==> src/rtl/uart_pkg.sv <==
// Shared UART types: receiver state encoding, data width, parity helper.
// No logic; imported by uart_rx and the transmitter.
package uart_pkg;

  localparam int UART_DATA_BITS = 8;

  typedef enum logic [2:0] {
    S_IDLE,
    S_START,
    S_DATA,
    S_PARITY,
    S_STOP,
    S_BREAK
  } uart_rx_state_e;

  // Even parity: the parity bit that makes the total count of ones even.
  function automatic logic even_parity(input logic [UART_DATA_BITS-1:0] d);
    return ^d;
  endfunction

endpackage

==> src/rtl/uart_sync.sv <==
// Two-flop synchronizer for an asynchronous level, both flops reset to 1.
// Latency 2 cycles; no flow control.
module uart_sync (
  input  logic clk,
  input  logic rst_n,
  input  logic i_async,
  output logic o_sync
);

  logic meta_q, meta_d;
  logic sync_q, sync_d;

  always_comb begin
    meta_d = i_async;
    sync_d = meta_q;
  end

  always_ff @(posedge clk or negedge rst_n) begin
    if (!rst_n) begin
      meta_q <= 1'b1;
      sync_q <= 1'b1;
    end else begin
      meta_q <= meta_d;
      sync_q <= sync_d;
    end
  end

  assign o_sync = sync_q;

endmodule

==> src/rtl/uart_rx.sv <==
// UART 8N1 receiver with byte checksum; optional even parity via UART_RX_PARITY_EN.
// Pulse outputs one cycle after the mid-stop sample; no backpressure (bytes are never held off).
module uart_rx
  import uart_pkg::*;
#(
  parameter int cycles_per_bit = 3
) (
  input  logic        clk,
  input  logic        rst_n,
  input  logic        i_serial,
  output logic [7:0]  o_data,
  output logic        o_valid,
  output logic [31:0] o_sum,
  output logic        o_frame_err,
  output logic        o_parity_err,
  output logic        o_idle
);

  localparam int CW = $clog2(cycles_per_bit + 1);
  localparam logic [CW-1:0] HALF_LOAD = CW'(cycles_per_bit / 2);
  localparam logic [CW-1:0] BIT_LOAD  = CW'(cycles_per_bit);
  localparam logic [2:0]    LAST_BIT  = 3'(UART_DATA_BITS - 1);

  logic s;

  uart_sync u_sync (
    .clk     (clk),
    .rst_n   (rst_n),
    .i_async (i_serial),
    .o_sync  (s)
  );

  uart_rx_state_e state_q, state_d;
  logic [CW-1:0]  cnt_q, cnt_d;
  logic [2:0]     bit_q, bit_d;
  logic [7:0]     shift_q, shift_d;
  logic [7:0]     data_q, data_d;
  logic           valid_q, valid_d;
  logic [31:0]    sum_q, sum_d;
  logic           ferr_q, ferr_d;
  logic           idle_q, idle_d;
`ifdef UART_RX_PARITY_EN
  logic           par_err_q, par_err_d;
  logic           perr_q, perr_d;
`endif

  logic expire;
  assign expire = (cnt_q == CW'(1));

  always_comb begin
    state_d = state_q;
    cnt_d   = cnt_q;
    bit_d   = bit_q;
    shift_d = shift_q;
    data_d  = data_q;
    sum_d   = sum_q;
    valid_d = 1'b0;
    ferr_d  = 1'b0;
`ifdef UART_RX_PARITY_EN
    par_err_d = par_err_q;
    perr_d    = 1'b0;
`endif

    case (state_q)
      S_IDLE: begin
        if (!s) begin
          cnt_d   = HALF_LOAD;
          state_d = S_START;
        end
      end

      S_START: begin
        if (expire) begin
          if (s) begin
            state_d = S_IDLE;
          end else begin
            cnt_d   = BIT_LOAD;
            bit_d   = 3'd0;
            state_d = S_DATA;
          end
        end else begin
          cnt_d = cnt_q - CW'(1);
        end
      end

      S_DATA: begin
        if (expire) begin
          shift_d = {s, shift_q[7:1]};
          cnt_d   = BIT_LOAD;
          bit_d   = bit_q + 3'd1;
          if (bit_q == LAST_BIT) begin
`ifdef UART_RX_PARITY_EN
            state_d = S_PARITY;
`else
            state_d = S_STOP;
`endif
          end
        end else begin
          cnt_d = cnt_q - CW'(1);
        end
      end

`ifdef UART_RX_PARITY_EN
      S_PARITY: begin
        if (expire) begin
          par_err_d = (s != even_parity(shift_q));
          cnt_d     = BIT_LOAD;
          state_d   = S_STOP;
        end else begin
          cnt_d = cnt_q - CW'(1);
        end
      end
`endif

      S_STOP: begin
        if (expire) begin
          // Leaving mid stop bit leaves half a bit to catch a back-to-back start.
          if (!s) begin
            ferr_d  = 1'b1;
            state_d = S_BREAK;
`ifdef UART_RX_PARITY_EN
          end else if (par_err_q) begin
            perr_d  = 1'b1;
            state_d = S_IDLE;
`endif
          end else begin
            data_d  = shift_q;
            valid_d = 1'b1;
            sum_d   = sum_q + {{(32 - UART_DATA_BITS){1'b0}}, shift_q};
            state_d = S_IDLE;
          end
        end else begin
          cnt_d = cnt_q - CW'(1);
        end
      end

      S_BREAK: begin
        if (s) begin
          state_d = S_IDLE;
        end
      end

      default: state_d = S_IDLE;
    endcase

    idle_d = (state_d == S_IDLE) && s;
  end

  always_ff @(posedge clk or negedge rst_n) begin
    if (!rst_n) begin
      state_q <= S_IDLE;
      cnt_q   <= '0;
      bit_q   <= '0;
      shift_q <= '0;
      data_q  <= '0;
      valid_q <= 1'b0;
      sum_q   <= '0;
      ferr_q  <= 1'b0;
      idle_q  <= 1'b0;
`ifdef UART_RX_PARITY_EN
      par_err_q <= 1'b0;
      perr_q    <= 1'b0;
`endif
    end else begin
      state_q <= state_d;
      cnt_q   <= cnt_d;
      bit_q   <= bit_d;
      shift_q <= shift_d;
      data_q  <= data_d;
      valid_q <= valid_d;
      sum_q   <= sum_d;
      ferr_q  <= ferr_d;
      idle_q  <= idle_d;
`ifdef UART_RX_PARITY_EN
      par_err_q <= par_err_d;
      perr_q    <= perr_d;
`endif
    end
  end

  assign o_data      = data_q;
  assign o_valid     = valid_q;
  assign o_sum       = sum_q;
  assign o_frame_err = ferr_q;
  assign o_idle      = idle_q;
`ifdef UART_RX_PARITY_EN
  assign o_parity_err = perr_q;
`else
  assign o_parity_err = 1'b0;
`endif

endmodule

==> config.mk <==
export PLATFORM = asap7
export DESIGN_NAME = uart_rx
export DESIGN_NICKNAME = d
export VERILOG_FILES = /design/src/rtl/uart_pkg.sv /design/src/rtl/uart_sync.sv /design/src/rtl/uart_rx.sv
export SDC_FILE = /design/constraint.sdc
export NUM_CORES = 1
export LEC_CHECK = 0
export ABC_AREA = 1
export BUFFER_PORTS_ARGS = -buffer_cell BUFx2_ASAP7_75t_R
export CORE_MARGIN = 3
export CORE_UTILIZATION = 54
export CORNER = BC
export DETAILED_ROUTE_END_ITERATION = 10
export PLACE_DENSITY_LB_ADDON = 0.3
export SYNTH_ARGS = -nofsm -noshare
export SYNTH_HDL_FRONTEND = slang
export SYNTH_SLANG_ARGS = --single-unit
==> constraint.sdc <==
# times in ps, capacitances in fF
create_clock -name clk -period 200 [get_ports clk]
set_input_delay 10 -clock clk [delete_from_list [all_inputs] [get_ports clk]]
set_output_delay 10 -clock clk [all_outputs]
set_load 1 [all_outputs]
Word level (Yosys, flattened, before mapping)
Cells that the tools add are included.
Widths: inputs -> output; s select.
- bits in registers: 61
- input port bits: 3
- output and inout port bits: 44
- logic and storage cells: 60
- reductions and logical operators: 9
- eq/ne operators: 12
- multiplexer cells: 25
- add/subtract/negate cells: 3
- operators with widths (kind ; number):
    $add 32x8->32 ; 1
    $mux 3 ; 10
    $pmux 3 s5 ; 1
    $mux 2 ; 6
    $ne 2x2->1 const B ; 5
    $eq 3x3->1 const B ; 3
    $pmux 2 s4 ; 1
    $reduce_and 4->1 ; 2
    $logic_not 3->1 ; 2
    $mux 1 ; 6
    $pmux 3 s2 ; 1
    $reduce_bool 4->1 ; 1
    $add 3x1->3 const B ; 1
    $eq 3x1->1 const B ; 1
    $eq 3x2->1 const B ; 1
    $ne 3x3->1 const B ; 1
    $reduce_and 3->1 ; 1
    $eq 2x1->1 const B ; 1
    $reduce_and 2->1 ; 1
    $reduce_bool 2->1 ; 1
    $sub 2x1->2 const B ; 1
    $logic_and 1x1->1 ; 1

Depth between registers and ports, before layout
Gate-level depths: netlist of run 1.
- word-level depth: 6
- depth in mapped cells: 10
- mapped depth without buffers: 10

Hierarchy
Synthesis of run 1 repeated with hierarchy kept, for this count alone.
- cells, all modules: 417
- area total of the unflattened synthesis: 56.775 sq um
- modules (own cells, without submodules) (module ; instances ; area each (sq um) ; seq. area each (sq um) ; cells an instance):
    uart_rx ; 1 ; 55.827 ; 22.366 ; 412
    uart_sync ; 1 ; 0.948 ; 0.758 ; 5

Worst setup path after synthesis of run 1
No wires, ideal clock.
- kind: register to register
- from: register shift_q[1]
- to: register sum_q[24] (netlist: o_sum[24])
- period minus slack after synthesis: 211.4 ps
- path buffers: 0
- setup slack: -11.4 ps
- library setup time: 14.9 ps
- arrival time: 196.5 ps
- cell stages (with the launch flop): 10
- required time: 185.1 ps
- path through: DFFASRHQNx1 > INVx1 > FAx1 > AOI21x1 > OAI21x1 > OAI21x1 > NAND3x2 > NOR2x2 > AND2x4 > NOR2x2
- longest elaborated chain between the ends: 1
- ends and longest elaborated chain (what ; RTL line ; text):
    from (decl) ; uart_rx.sv:36 ; logic [7:0] shift_q, shift_d;
    from (signal assigned) ; uart_rx.sv:168 ; shift_q <= shift_d;
    $add 32x8->32 ; uart_rx.sv:129 ; sum_d = sum_q + {{(32 - UART_DATA_BITS){1'b0}}, shift_q};
    to (signal assigned) ; uart_rx.sv:171 ; sum_q <= sum_d;
    to (decl) ; uart_rx.sv:39 ; logic [31:0] sum_q, sum_d;
No other way between the ends.
A chain may end at the register's enable or synchronous reset.

Final worst setup path of run 1
- from: register sum_q[0] (netlist: o_sum[0])
- to: register sum_q[12] (netlist: o_sum[12])
- longest elaborated chain between the ends: 1
- ends and longest elaborated chain (what ; RTL line):
    $add 32x8->32 ; uart_rx.sv:129
No other way between the ends.

==> metrics.md, run 1 <==
| Metric | Value |
|---|---|
| Status | `complete, but fails checks` |
| Failing checks | `negative hold slack, negative setup slack` |
| Final RePlAce weighted congestion | `about 0.59` |
| # port buffers | `45` |
| Clock share of power | `28.9%` |
| H-tree level count | `3` |
| PD cells | `17790 nW/um2` |
| Die H | `between 15 and 20 um` |
| Clk buf depth | `2` |
| Fmax | `roughly 4.7 GHz` |
| Final Hold Viols | `3` |
| First-pass GRT wire length | `between 1500 and 2000 um` |
| Synth warn | `1` |
| Synth Area per Inst | `around 0.13 um2` |
| Vias in the first global route | `3794` |
| Final Worst Setup Slack | `-14.09 ps` |
| Gate power share | `roughly two fifths` |
| Share of cells above drive strength 1 | `a little over a third` |
| Fin crit share | `107.0%` |
| Die area | `approximately 260 um2` |
| Crit-path slowest cell | `DFFASRHQNx1` |
| Worst-path cell chain | `NOR2x1 > FAx1 > AOI21x1 > OAI21x1 > OAI21x1 > NAND3x2 > BUFx3 > XOR2x2` |
| CTS Sinks | `between 60 and 70` |
| Bufs and invs on worst path | `1` |
| Clk pin slew, worst setup/hold paths | `25 ps` |
| Top cell family by delay on the critical path | `compound AO/OA/AOI/OAI gates` |
| Synth Flop Type | `DFFASRHQNx1` |
| Via-per-instance ratio | `roughly 6.0` |
| RSZ-0062 raised after global routing | `yes` |
| Post-route cell area | `72.35 um2` |
| DRT Pass-1 Iters | `4` |
| Final setup TNS | `-157.1 ps` |
| Min Hold Slack | `-2.686 ps` |
| Placeable Area | `around 99 um2` |
| Standard-cell rows | `36` |
| Setup Skew | `4.654 ps` |
| Ys async rst share | `between 90% and 100%` |
| Sw Share | `a little under two fifths` |
| P_leak | `slightly above 0.04 uW` |
| Post-layout util | `about 73%` |
| Ant. Diodes | `0` |
| HP Class | `input port to asynchronous set/reset pin` |
| WS Path Type | `flop to flop` |
| CP max stage delay | `roughly 47 ps` |
| Total gr overflow | `0` |
| Post-DR wirelength/cell | `approximately 1.8 um` |
| Final setup vio count | `24` |
| CP most frequent cell | `OAI21x1` |
| Share of power burned in registers | `a little under a third` |
| CTS buffer count | `9` |
| #FFs+latches synth | `about 60` |
| DP HPWL | `around 930 um` |
| Root buffer cell | `BUFx2` |
| CTS tree | `built` |
| CP arrival | `about 250 ps` |
| Final wirelength | `1186 um` |
| Critical path launch point type | `flop` |
| Post-synthesis cell count | `approximately 420` |
| Clock Latency Late Sink | `roughly 46 ps` |
| Post-Syn Area | `56.47 um2` |
| Synthesis-to-finish area growth | `28.12%` |
| Worst Path Required | `roughly 230 ps` |
| Worst vdd ir | `7.073 mV` |
| Chip Width | `16.23 um` |
| Register area share after synthesis | `between 40% and 50%` |
| Slew @ Worst Pin | `roughly 83 ps` |
| Sw Pwr | `492.1 uW` |
| CP max FO | `4` |
| Slew Limit Fails | `0` |
| Io pins | `47` |
| Crit end category | `flop` |
| Initial DRC count | `95` |
| Pint | `between 700 and 800 uW` |
| Area after DPL | `between 60 and 70 um2` |
| Drt drc | `0` |
| Rel. slew slack | `73.98%` |
| Routed via count | `4066` |
| Netlist cell types | `37` |
| Largest net degree at the start of global routing | `40` |
| Tot Pwr | `1287 uW` |
| Tot GR Track Use | `5.398%` |
| Post-DRT Antenna Nets | `0` |
| Period minus WS final | `between 200 and 250 ps` |
| Initial Util | `a little under three fifths` |
| Final nets | `roughly 600` |
| # Max-Cap Violations | `0` |
-- synthesized netlist by cell type, types with 2 or more instances --
library cell / instances / share of area (%)
AND2x2: 18 / 2.8
AND3x1: 19 / 2.9
AND4x1: 5 / 0.90
AO21x1: 30 / 4.6
AO22x1: 2 / 0.46
AOI21x1: 14 / 2.9
BUFx2: 7 / 0.90
BUFx3: 2 / 0.31
DFFASRHQNx1: 61 / 41
INVx1: 78 / 6.0
INVx2: 5 / 0.52
INVx3: 2 / 0.26
NAND2x1: 35 / 5.4
NAND2x2: 4 / 1.0
NAND3x1: 5 / 1.4
NOR2x1: 49 / 7.6
NOR2x2: 4 / 1.0
OA21x2: 5 / 0.90
OAI21x1: 20 / 4.1
OAI22x1: 2 / 0.52
OR2x2: 2 / 0.31
OR4x1: 8 / 1.4
XNOR2x2: 5 / 1.4
XOR2x1: 3 / 0.93
XOR2x2: 26 / 7.4
-- cells by family after synthesis --
family | synth area share (%)
DFF | 40.95
xor gates and xnor gates | 9.734
buffers and inverters | 8.211
other | 0.1549
AOI/OAI and AO/OA | 14.02
and+or+nand+nor | 26.57
adders and majority gates | 0.3615
-- power by group through the flow --
stage	Sequential [uW]	Combinational (uW)	Clock [uW]
6_report	393	522	372
3_5_place_dp	404	505	0
4_1_cts	394	513	376
2_1_floorplan	412	344	0
5_1_grt	397	546	390
3_3_place_gp	403	497	0
-- stage by stage --
step / hold WS, ps / cells / worst slack (ps)
finish: -2.686 / 676 / -14.09
global route: -0.6413 / 676 / -23.85
CTS: 1.405 / 668 / -16.31
detailed placement: 11.33 / 643 / -15.26
global placement: 11.22 / 643 / -11.34
floorplan: -15.79 / 483 / -10.05
-- cells in the final DEF, fill, tap and decap left out, types with 4 or more instances in the layout --
cell type	synthesis	routed
INVx1	78	74
OR4x1	8	8
NOR2x2	4	5
INVx2	5	8
XOR2x2	26	26
NAND2x1	35	31
NOR2x1	49	48
BUFx2	7	61
AND4x1	5	5
AND3x1	19	18
AND2x2	18	17
NAND3x1	5	4
TIEHIx1	1	61
NAND2x2	4	8
AO21x1	30	30
BUFx3	2	59
AOI21x1	14	14
DFFASRHQNx1	61	61
OA21x2	5	5
XNOR2x2	5	5
OAI21x1	20	20
-- state kept, by name, summed over array words and instances (netlist names) --
signal / cells
cnt_q: 2
o_data: 8
o_idle: 1
o_frame_err: 1
shift_q: 8
u_sync.o_sync: 1
bit_q: 3
u_sync.meta_q: 1
o_valid: 1
o_sum: 32
state_q: 3
-- final timing paths --
kind | start | cells past startpoint | slack, ps | to
worst max-delay path | o_sum[0] | 8 | -14 | o_sum[12]
worst min-delay path | rst_n | 4 | -3 | o_data[6]
worst max register to register | o_sum[0] | 8 | -14 | o_sum[12]
worst min register to register | u_sync.meta_q | 1 | 30 | u_sync.o_sync
max in group asynchronous | rst_n | 4 | 144 | u_sync.o_sync
min in group clk | i_serial | 5 | 8 | u_sync.meta_q
-- timing repair --
action | in CTS | in global routing
setup endpoints to repair | 25 | 27
hold buffers | 7 | 0
pin swaps | 23 | 21
hold endpoints to repair | 23 | 0
gates resized for setup | 6 | 9
cloned | 0 | 1
setup buffers | 2 | 8
-- routing by layer --
| metal | part of all wire, % | wire length [um] | GRT usage [%] | vias to the layer above |
|---|---|---|---|---|
| M5 | 2.0 | 24 | 1.128 | 0 |
| M4 | 8.5 | 101 | 1.764 | 40 |
| M6 | 0 | 0 | 0 | 0 |
| M7 | 0 | 0 | 0 | - |
| M3 | 53 | 627 | 11.71 | 197 |
| M2 | 36 | 432 | 11.35 | 2231 |
| M1 | - | - | - | 1598 |
-- area by class of cell --
class | count | area (um2)
multi-input combinational | 265 | 29.12
fill | 516 | 26.33
sequential | 61 | 23.12
timing repair buffer | 114 | 9.462
inverter | 86 | 4.024
tie | 62 | 2.712
tap | 72 | 2.100
clock buffer | 13 | 1.531
clock inverter | 3 | 0.2770
-- worst register-to-register path, delay by kind of cell (launching register included) --
family	cells	stage delay (ps)
compound gates	3	50
flops	1	47
simple gates	2	38
fa+ha+maj	1	27
xor+xnor	1	23
buf+inv	1	16
No activity file was read; power rests on OpenSTA's default activity.
==> run 2: changes to the inputs <==
- ABC_AREA: 1 -> default
- CORE_UTILIZATION: 54 -> 53
==> run 2 against run 1 <==
Effect of this change:
- the run ends with negative setup slack unresolved
- sequential share of layout area rose by 2.7 points
- die area fell by 4.5%
- non-clock buffer count increased by 9
- final area down 7.9%
- clock skew is 0.94 ps lower
- cell count is 12% lower
- clock power fell by 9.9%
- register-to-register slack lost 20 ps
- largest cell class unchanged
==> metrics.md, run 2 <==
| Metric | Value |
|---|---|
| Status | `complete, but fails checks` |
| Failing checks | `negative setup slack` |
| Tot Pwr | `roughly 1400 uW` |
| Largest register FFs | `32` |
| Largest net degree at the start of global routing | `20` |
| Via-per-instance ratio | `~6.5` |
| Root buffer cell | `BUFx2` |
| DP HPWL | `823.5 um` |
| Final setup vio count | `27` |
| Final Worst Setup Slack | `-34.22 ps` |
| CTS buffer count | `9` |
| PD cells | `between 20000 and 25000 nW/um2` |
| Synth top area share | `between 40% and 50%` |
| Compound-Gate Fraction of Synth Area | `roughly 14%` |
| Worst Path Required | `232 ps` |
| HP Class | `input port to flop` |
| Period minus WS final | `roughly 230 ps` |
| Main area contributors after synthesis | `DFFASRHQNx1, XNOR2x2, INVx1, OR3x1, OA21x2` |
| Slew Limit Fails | `0` |
| CTS tree | `built` |
| Final Hold Viols | `0` |
| # Max-Cap Violations | `0` |
| # port buffers | `between 40 and 50` |
| Synth Flop Type | `DFFASRHQNx1` |
| CP arrival | `266 ps` |
| Worst Setup SP | `shift_q[1]` |
| Clk buf depth | `2` |
| Fmax | `approximately 4.3 GHz` |
| Register area share after synthesis | `between 40 and 50%` |
| H-tree level count | `3` |
| First-pass GRT wire length | `around 1700 um` |
| Critical path endpoint | `o_sum[13]` |
| Reg area | `between 20 and 25 um2` |
| Standard-cell rows | `35` |
| Ant. Diodes | `0` |
| Fin crit share | `117.1%` |
| Worst reg2reg path startpoint | `shift_q[1]` |
| Netlist cell types | `40` |
| Final nets | `~530` |
| Commonest non-fill, non-tap cell in the layout | `BUFx3` |
| Post-DRT Antenna Nets | `0` |
| Worst r2r dst | `o_sum[13]` |
| Worst R2R Path Depth | `7` |
| Fill cell count | `roughly 450` |
| Placeable Area | `around 93 um2` |
| Synthesized-area fraction occupied by adder cells | `approximately 1.4%` |
| Final wirelength | `approximately 1100 um` |
| Setup slack, reg-to-reg | `-34 ps` |
| Largest family of logic cells by synthesized area | `simple AND/OR/NAND/NOR gates` |
| Synth Area per Inst | `~0.15 um2` |
| Critical path launch point type | `flop` |
| Total gr overflow | `0` |
| Top-count cell post-synth | `DFFASRHQNx1` |
| Die area | `251.4 um2` |
| Slew @ Worst Pin | `between 80 and 90 ps` |
| RSZ-0062 raised after global routing | `yes` |
| Post-Syn Area | `51.50 um2` |
| Io pins | `47` |
| Share of cells above drive strength 1 | `between 40% and 50%` |
| Rel. slew slack | `74.49%` |
| Drt drc | `0` |
| Crit end category | `flop` |
| DRT Pass-1 Iters | `4` |
| Die H | `about 16 um` |
| Vias in the first global route | `~3500` |
| Initial Util | `between 50% and 60%` |
| Multi-input logic area | `24.30 um2` |
| Final RePlAce weighted congestion | `between 0.5 and 0.6` |
| Post-DR wirelength/cell | `roughly 1.8 um` |
| Ys async rst share | `100.0%` |
| CTS Sinks | `61` |
| Routed via count | `about 3800` |
| Initial DRC count | `approximately 100` |
| Most frequent cells in the layout | `BUFx3, BUFx2, DFFASRHQNx1, TIEHIx1, INVx1` |
| Setup Skew | `roughly 3.7 ps` |
| Tot GR Track Use | `around 5.3%` |
| Final setup TNS | `-590.5 ps` |
| Simple-Gate Fraction of Synth Area | `roughly a fifth` |
| Worst vdd ir | `6.918 mV` |
| Chip Width | `15.86 um` |
| Synth top cells by count | `DFFASRHQNx1, INVx1, XNOR2x2, OR3x1, OA21x2` |
| Synth warn | `1` |
| Clk pin slew, worst setup/hold paths | `between 20 and 25 ps` |
| P_leak | `between 0.03 and 0.04 uW` |
| Synthesis-to-finish area growth | `29.36%` |
| Post-synth top area cell | `DFFASRHQNx1` |
| CP max FO | `7` |
| #FFs+latches synth | `61` |
| Post-synthesis cell count | `350` |
| WS Path Type | `flop to flop` |
| Xor and xnor area share after synthesis | `12.03%` |
| Post-layout util | `a little under three quarters` |
| Clock Latency Late Sink | `roughly 45 ps` |
==> run 2: cell count changes after synthesis, sizes merged, moves of 23 or more <==
cell | previous run | this run
NAND2 | 39 | 16
XOR2 | 29 | 3
XNOR2 | 5 | 35
NOR2 | 53 | 4
INV | 86 | 59
OR3 | 0 | 25
==> run 2: critical path, stage by stage, from the launching register on <==
cell         delay (ps)
DFFASRHQNx1          51
INVx2                13
FAx1                 19
MAJx2                26
OA211x2              28
OA31x2               26
OR5x1                35
XNOR2x2              21
==> run 2: cells by family after synthesis <==
family | count (synthesis)
adders and majority gates | 5
and+or+nand+nor | 102
AOI/OAI and AO/OA | 61
buffers and inverters | 81
DFF | 61
xor gates and xnor gates | 38
other | 2
==> run 2: per-layer routing <==
metal | part of all wire, % | wire [um] | global-route usage, %
M5 | 2.5 | 28 | 1.250
M4 | 10 | 114 | 1.609
M3 | 51 | 567 | 11.11
M2 | 35 | 390 | 11.40
M7 | 0 | 0 | 0
M6 | 0 | 0 | 0
==> run 2: what timing repair did <==
item                                   CTS  global route
setup buffers                            3             6
setup endpoints to repair               27            32
endpoints found under the hold margin   31             0
hold buffers                             8             0
gates cloned                             1             0
resized for setup                        2             2
pin swaps                               15            11
==> run 2: how the worst min path moves through the flow <==
stage	slack [ps]	end	from	depth (start not counted)
final	9	u_sync.meta_q	i_serial	5
after global routing	5	u_sync.meta_q	i_serial	5
after CTS	7	u_sync.meta_q	i_serial	5
after detailed placement	11	u_sync.meta_q	i_serial	1
after global placement	11	u_sync.meta_q	i_serial	1
after floorplan	-16	u_sync.meta_q	rst_n	0
==> run 2: where the power goes <==
group	leakage (uW)	internal (uW)	switching, uW	total (uW)
registers	0.00634	388	61.2	449
logic	0.0322	343	312	654
clock network	0.00120	177	158	335
total	0.0397	908	531	1440
==> run 2: cell type report <==
type | instances | share of cell area (%)
inverter | 59 | 4.005
sequential | 61 | 34.71
clock buffer | 14 | 2.320
timing repair buffer | 123 | 15.34
multi-input combinational | 207 | 36.49
tap | 70 | 3.064
tie | 62 | 4.071
==> run 2: through the flow <==
| step | hold slack [ps] | area, um2 | instances | worst slack, ps |
|---|---|---|---|---|
| after floorplan | -15.79 | 54.53 | 410 | -43.54 |
| after global placement | 11.13 | 63.42 | 565 | -33.85 |
| after detailed placement | 11.22 | 63.42 | 565 | -37.83 |
| after CTS | 7.059 | 66.06 | 591 | -32.33 |
| after global routing | 5.485 | 66.62 | 596 | -38.13 |
| final | 9.200 | 66.62 | 596 | -34.22 |
==> run 3: changes to the inputs <==
- CORE_MARGIN: 3 -> 0.5
==> run 3 against run 2 <==
Effect of this change:
- the run still ends with negative setup slack unresolved
- worst hold slack lost 6.7 ps
- worst setup slack worse by 2.0 ps
- critical path depth increased by 1
- die area fell by 53%
- register-to-register slack worse by 2 ps
- clock skew rose by 0.75 ps
- global-route usage is 5.1 points higher
- first-iteration DRC count is 32% higher
- largest power group unchanged
==> metrics.md, run 3 (synthesis results as in run 2) <==
| Metric | Value |
|---|---|
| Final Worst Setup Slack | `-36.27 ps` |
| Worst Path Required | `231 ps` |
| Fmax | `4.233 GHz` |
| Clk buf depth | `2` |
| Drt drc | `0` |
| Critical path launch point type | `flop` |
| Clock Latency Late Sink | `around 45 ps` |
| Commonest non-fill, non-tap cell in the layout | `BUFx2` |
| CP arrival | `around 270 ps` |
| Worst-path cell chain | `NOR2x1 > FAx1 > MAJx2 > OA211x2 > BUFx6f > OR5x1 > AO21x1 > XNOR2x2` |
| Post-DRT Antenna Nets | `0` |
| Status | `complete, but fails checks` |
| First-pass GRT wire length | `~1600 um` |
| Worst vdd ir | `around 7.9 mV` |
| DRT Pass-1 Iters | `3` |
| Chip Width | `between 10 and 15 um` |
| Crit end category | `flop` |
| Slew Limit Fails | `0` |
| Share of cells above drive strength 1 | `43.99%` |
| Final wirelength | `between 900 and 1000 um` |
| Most frequent cells in the layout | `BUFx2, DFFASRHQNx1, TIEHIx1` |
| # port buffers | `45` |
| Synthesis-to-finish area growth | `27.72%` |
| Final nets | `about 520` |
| Period minus WS final | `approximately 240 ps` |
| DP Cell Count | `558` |
| Setup slack, reg-to-reg | `-36 ps` |
| DP HPWL | `slightly above 700 um` |
| Final Hold Viols | `0` |
| Post-DR wirelength/cell | `1.633 um` |
| CTS Sinks | `between 60 and 70` |
| Vias in the first global route | `roughly 3600` |
| CTS tree | `built` |
| Setup Skew | `4.460 ps` |
| Min Hold Slack | `~2.5 ps` |
| Via-per-instance ratio | `~6.5` |
| Pre-CTS WS | `-37.78 ps` |
| P_leak | `~0.039 uW` |
| Placeable Area | `95.00 um2` |
| CP max FO | `4` |
| Initial Util | `between 50% and 60%` |
| Total gr overflow | `0` |
| Final setup vio count | `28` |
| Fill cell count | `slightly below 500` |
| H-tree level count | `3` |
| CP max stage delay | `between 40 and 50 ps` |
| Standard-cell rows | `36` |
| Largest register FFs | `32` |
| CTS buffer count | `9` |
| RSZ-0062 raised after global routing | `yes` |
| Fin crit share | `118.1%` |
| Final RePlAce weighted congestion | `roughly 0.56` |
| Die area | `between 100 and 150 um2` |
| Slew @ Worst Pin | `~95 ps` |
| Clk pin slew, worst setup/hold paths | `around 22 ps` |
| Ant. Diodes | `0` |
| Largest net degree at the start of global routing | `34` |
| Rel. slew slack | `70.22%` |
| Die H | `between 10 and 15 um` |
| Io pins | `between 40 and 50` |
| Failing checks | `negative setup slack` |
| PD cells | `between 20000 and 25000 nW/um2` |
| Crit-path slowest cell | `DFFASRHQNx1` |
| Routed via count | `roughly 3800` |
| WS Path Type | `flop to flop` |
| Tot GR Track Use | `10.35%` |
| Final setup TNS | `-715.6 ps` |
| HP Class | `input port to asynchronous set/reset pin` |
| Fin cells | `~590` |
| Initial DRC count | `137` |
| Root buffer cell | `BUFx2` |
| # Max-Cap Violations | `0` |
run 3: cell count changes in the layout (fill, tap and decap cells not counted):
cell,before,now
BUFx3,66,55
NAND2x1,16,15
NAND2x2,0,1
BUFx6f,4,5
OA31x2,2,1
BUFx2,63,64
run 3: per-stage QoR:
step | power, uW | area [um2] | utilization, %
global route | 1442 | 65.77 | 69.23
CTS | 1389 | 65.60 | 69.05
finish | 1400 | 65.77 | 69.23
global placement | 1029 | 62.58 | 65.87
floorplan | 917.7 | 54.53 | -
detailed placement | 1041 | 62.58 | 65.87
run 3: cell type report:
cell class / instances / area [um2] / area share, %
multi-input combinational: 206 / 24.14 / 36.71
sequential: 61 / 23.12 / 35.16
timing repair buffer: 114 / 9.477 / 14.41
tie: 62 / 2.712 / 4.123
inverter: 59 / 2.668 / 4.057
tap: 72 / 2.100 / 3.192
clock buffer: 14 / 1.545 / 2.350
run 3: worst paths after layout:
check                              start  cells past startpoint            end
min reg2reg                u_sync.meta_q                      1  u_sync.o_sync
max                             o_sum[0]                      8      o_sum[30]
max reg2reg                     o_sum[0]                      8      o_sum[30]
max in group asynchronous          rst_n                      5      o_data[4]
min in group clk                i_serial                      5  u_sync.meta_q
min                                rst_n                      5  u_sync.o_sync
run 3: worst max-delay path, delay by kind of cell, from the launching register on:
kind / cells / cell delay, ps
adders and majority gates: 2 / 42
DFF: 1 / 48
AOI/OAI and AO/OA: 2 / 47
and+or+nand+nor: 2 / 49
xor gates and xnor gates: 1 / 20
buffers and inverters: 1 / 15
run 3: repair_timing:
| item | in CTS | in global routing |
|---|---|---|
| hold endpoints to repair | 29 | 0 |
| setup buffers | 8 | 0 |
| pin swaps | 18 | 8 |
| gates resized for setup | 4 | 3 |
| hold buffers | 9 | 0 |
| endpoints found under the setup margin | 28 | 36 |
run 3: report_power, final:
| group | total, uW | internal (uW) | switching, uW |
|---|---|---|---|
| Clock | 336 | 177 | 159 |
| Sequential | 459 | 388 | 71.5 |
| Combinational | 604 | 311 | 293 |
| Total | 1400 | 876 | 524 |
run 3: layer usage:
layer	vias up	GRT usage, %	wire length, um
M2	2128	23.32	337
M6	0	0	0
M3	247	21.43	506
M7	-	0	0
M4	43	2.178	83
M5	2	3.781	32
M1	1419	-	-
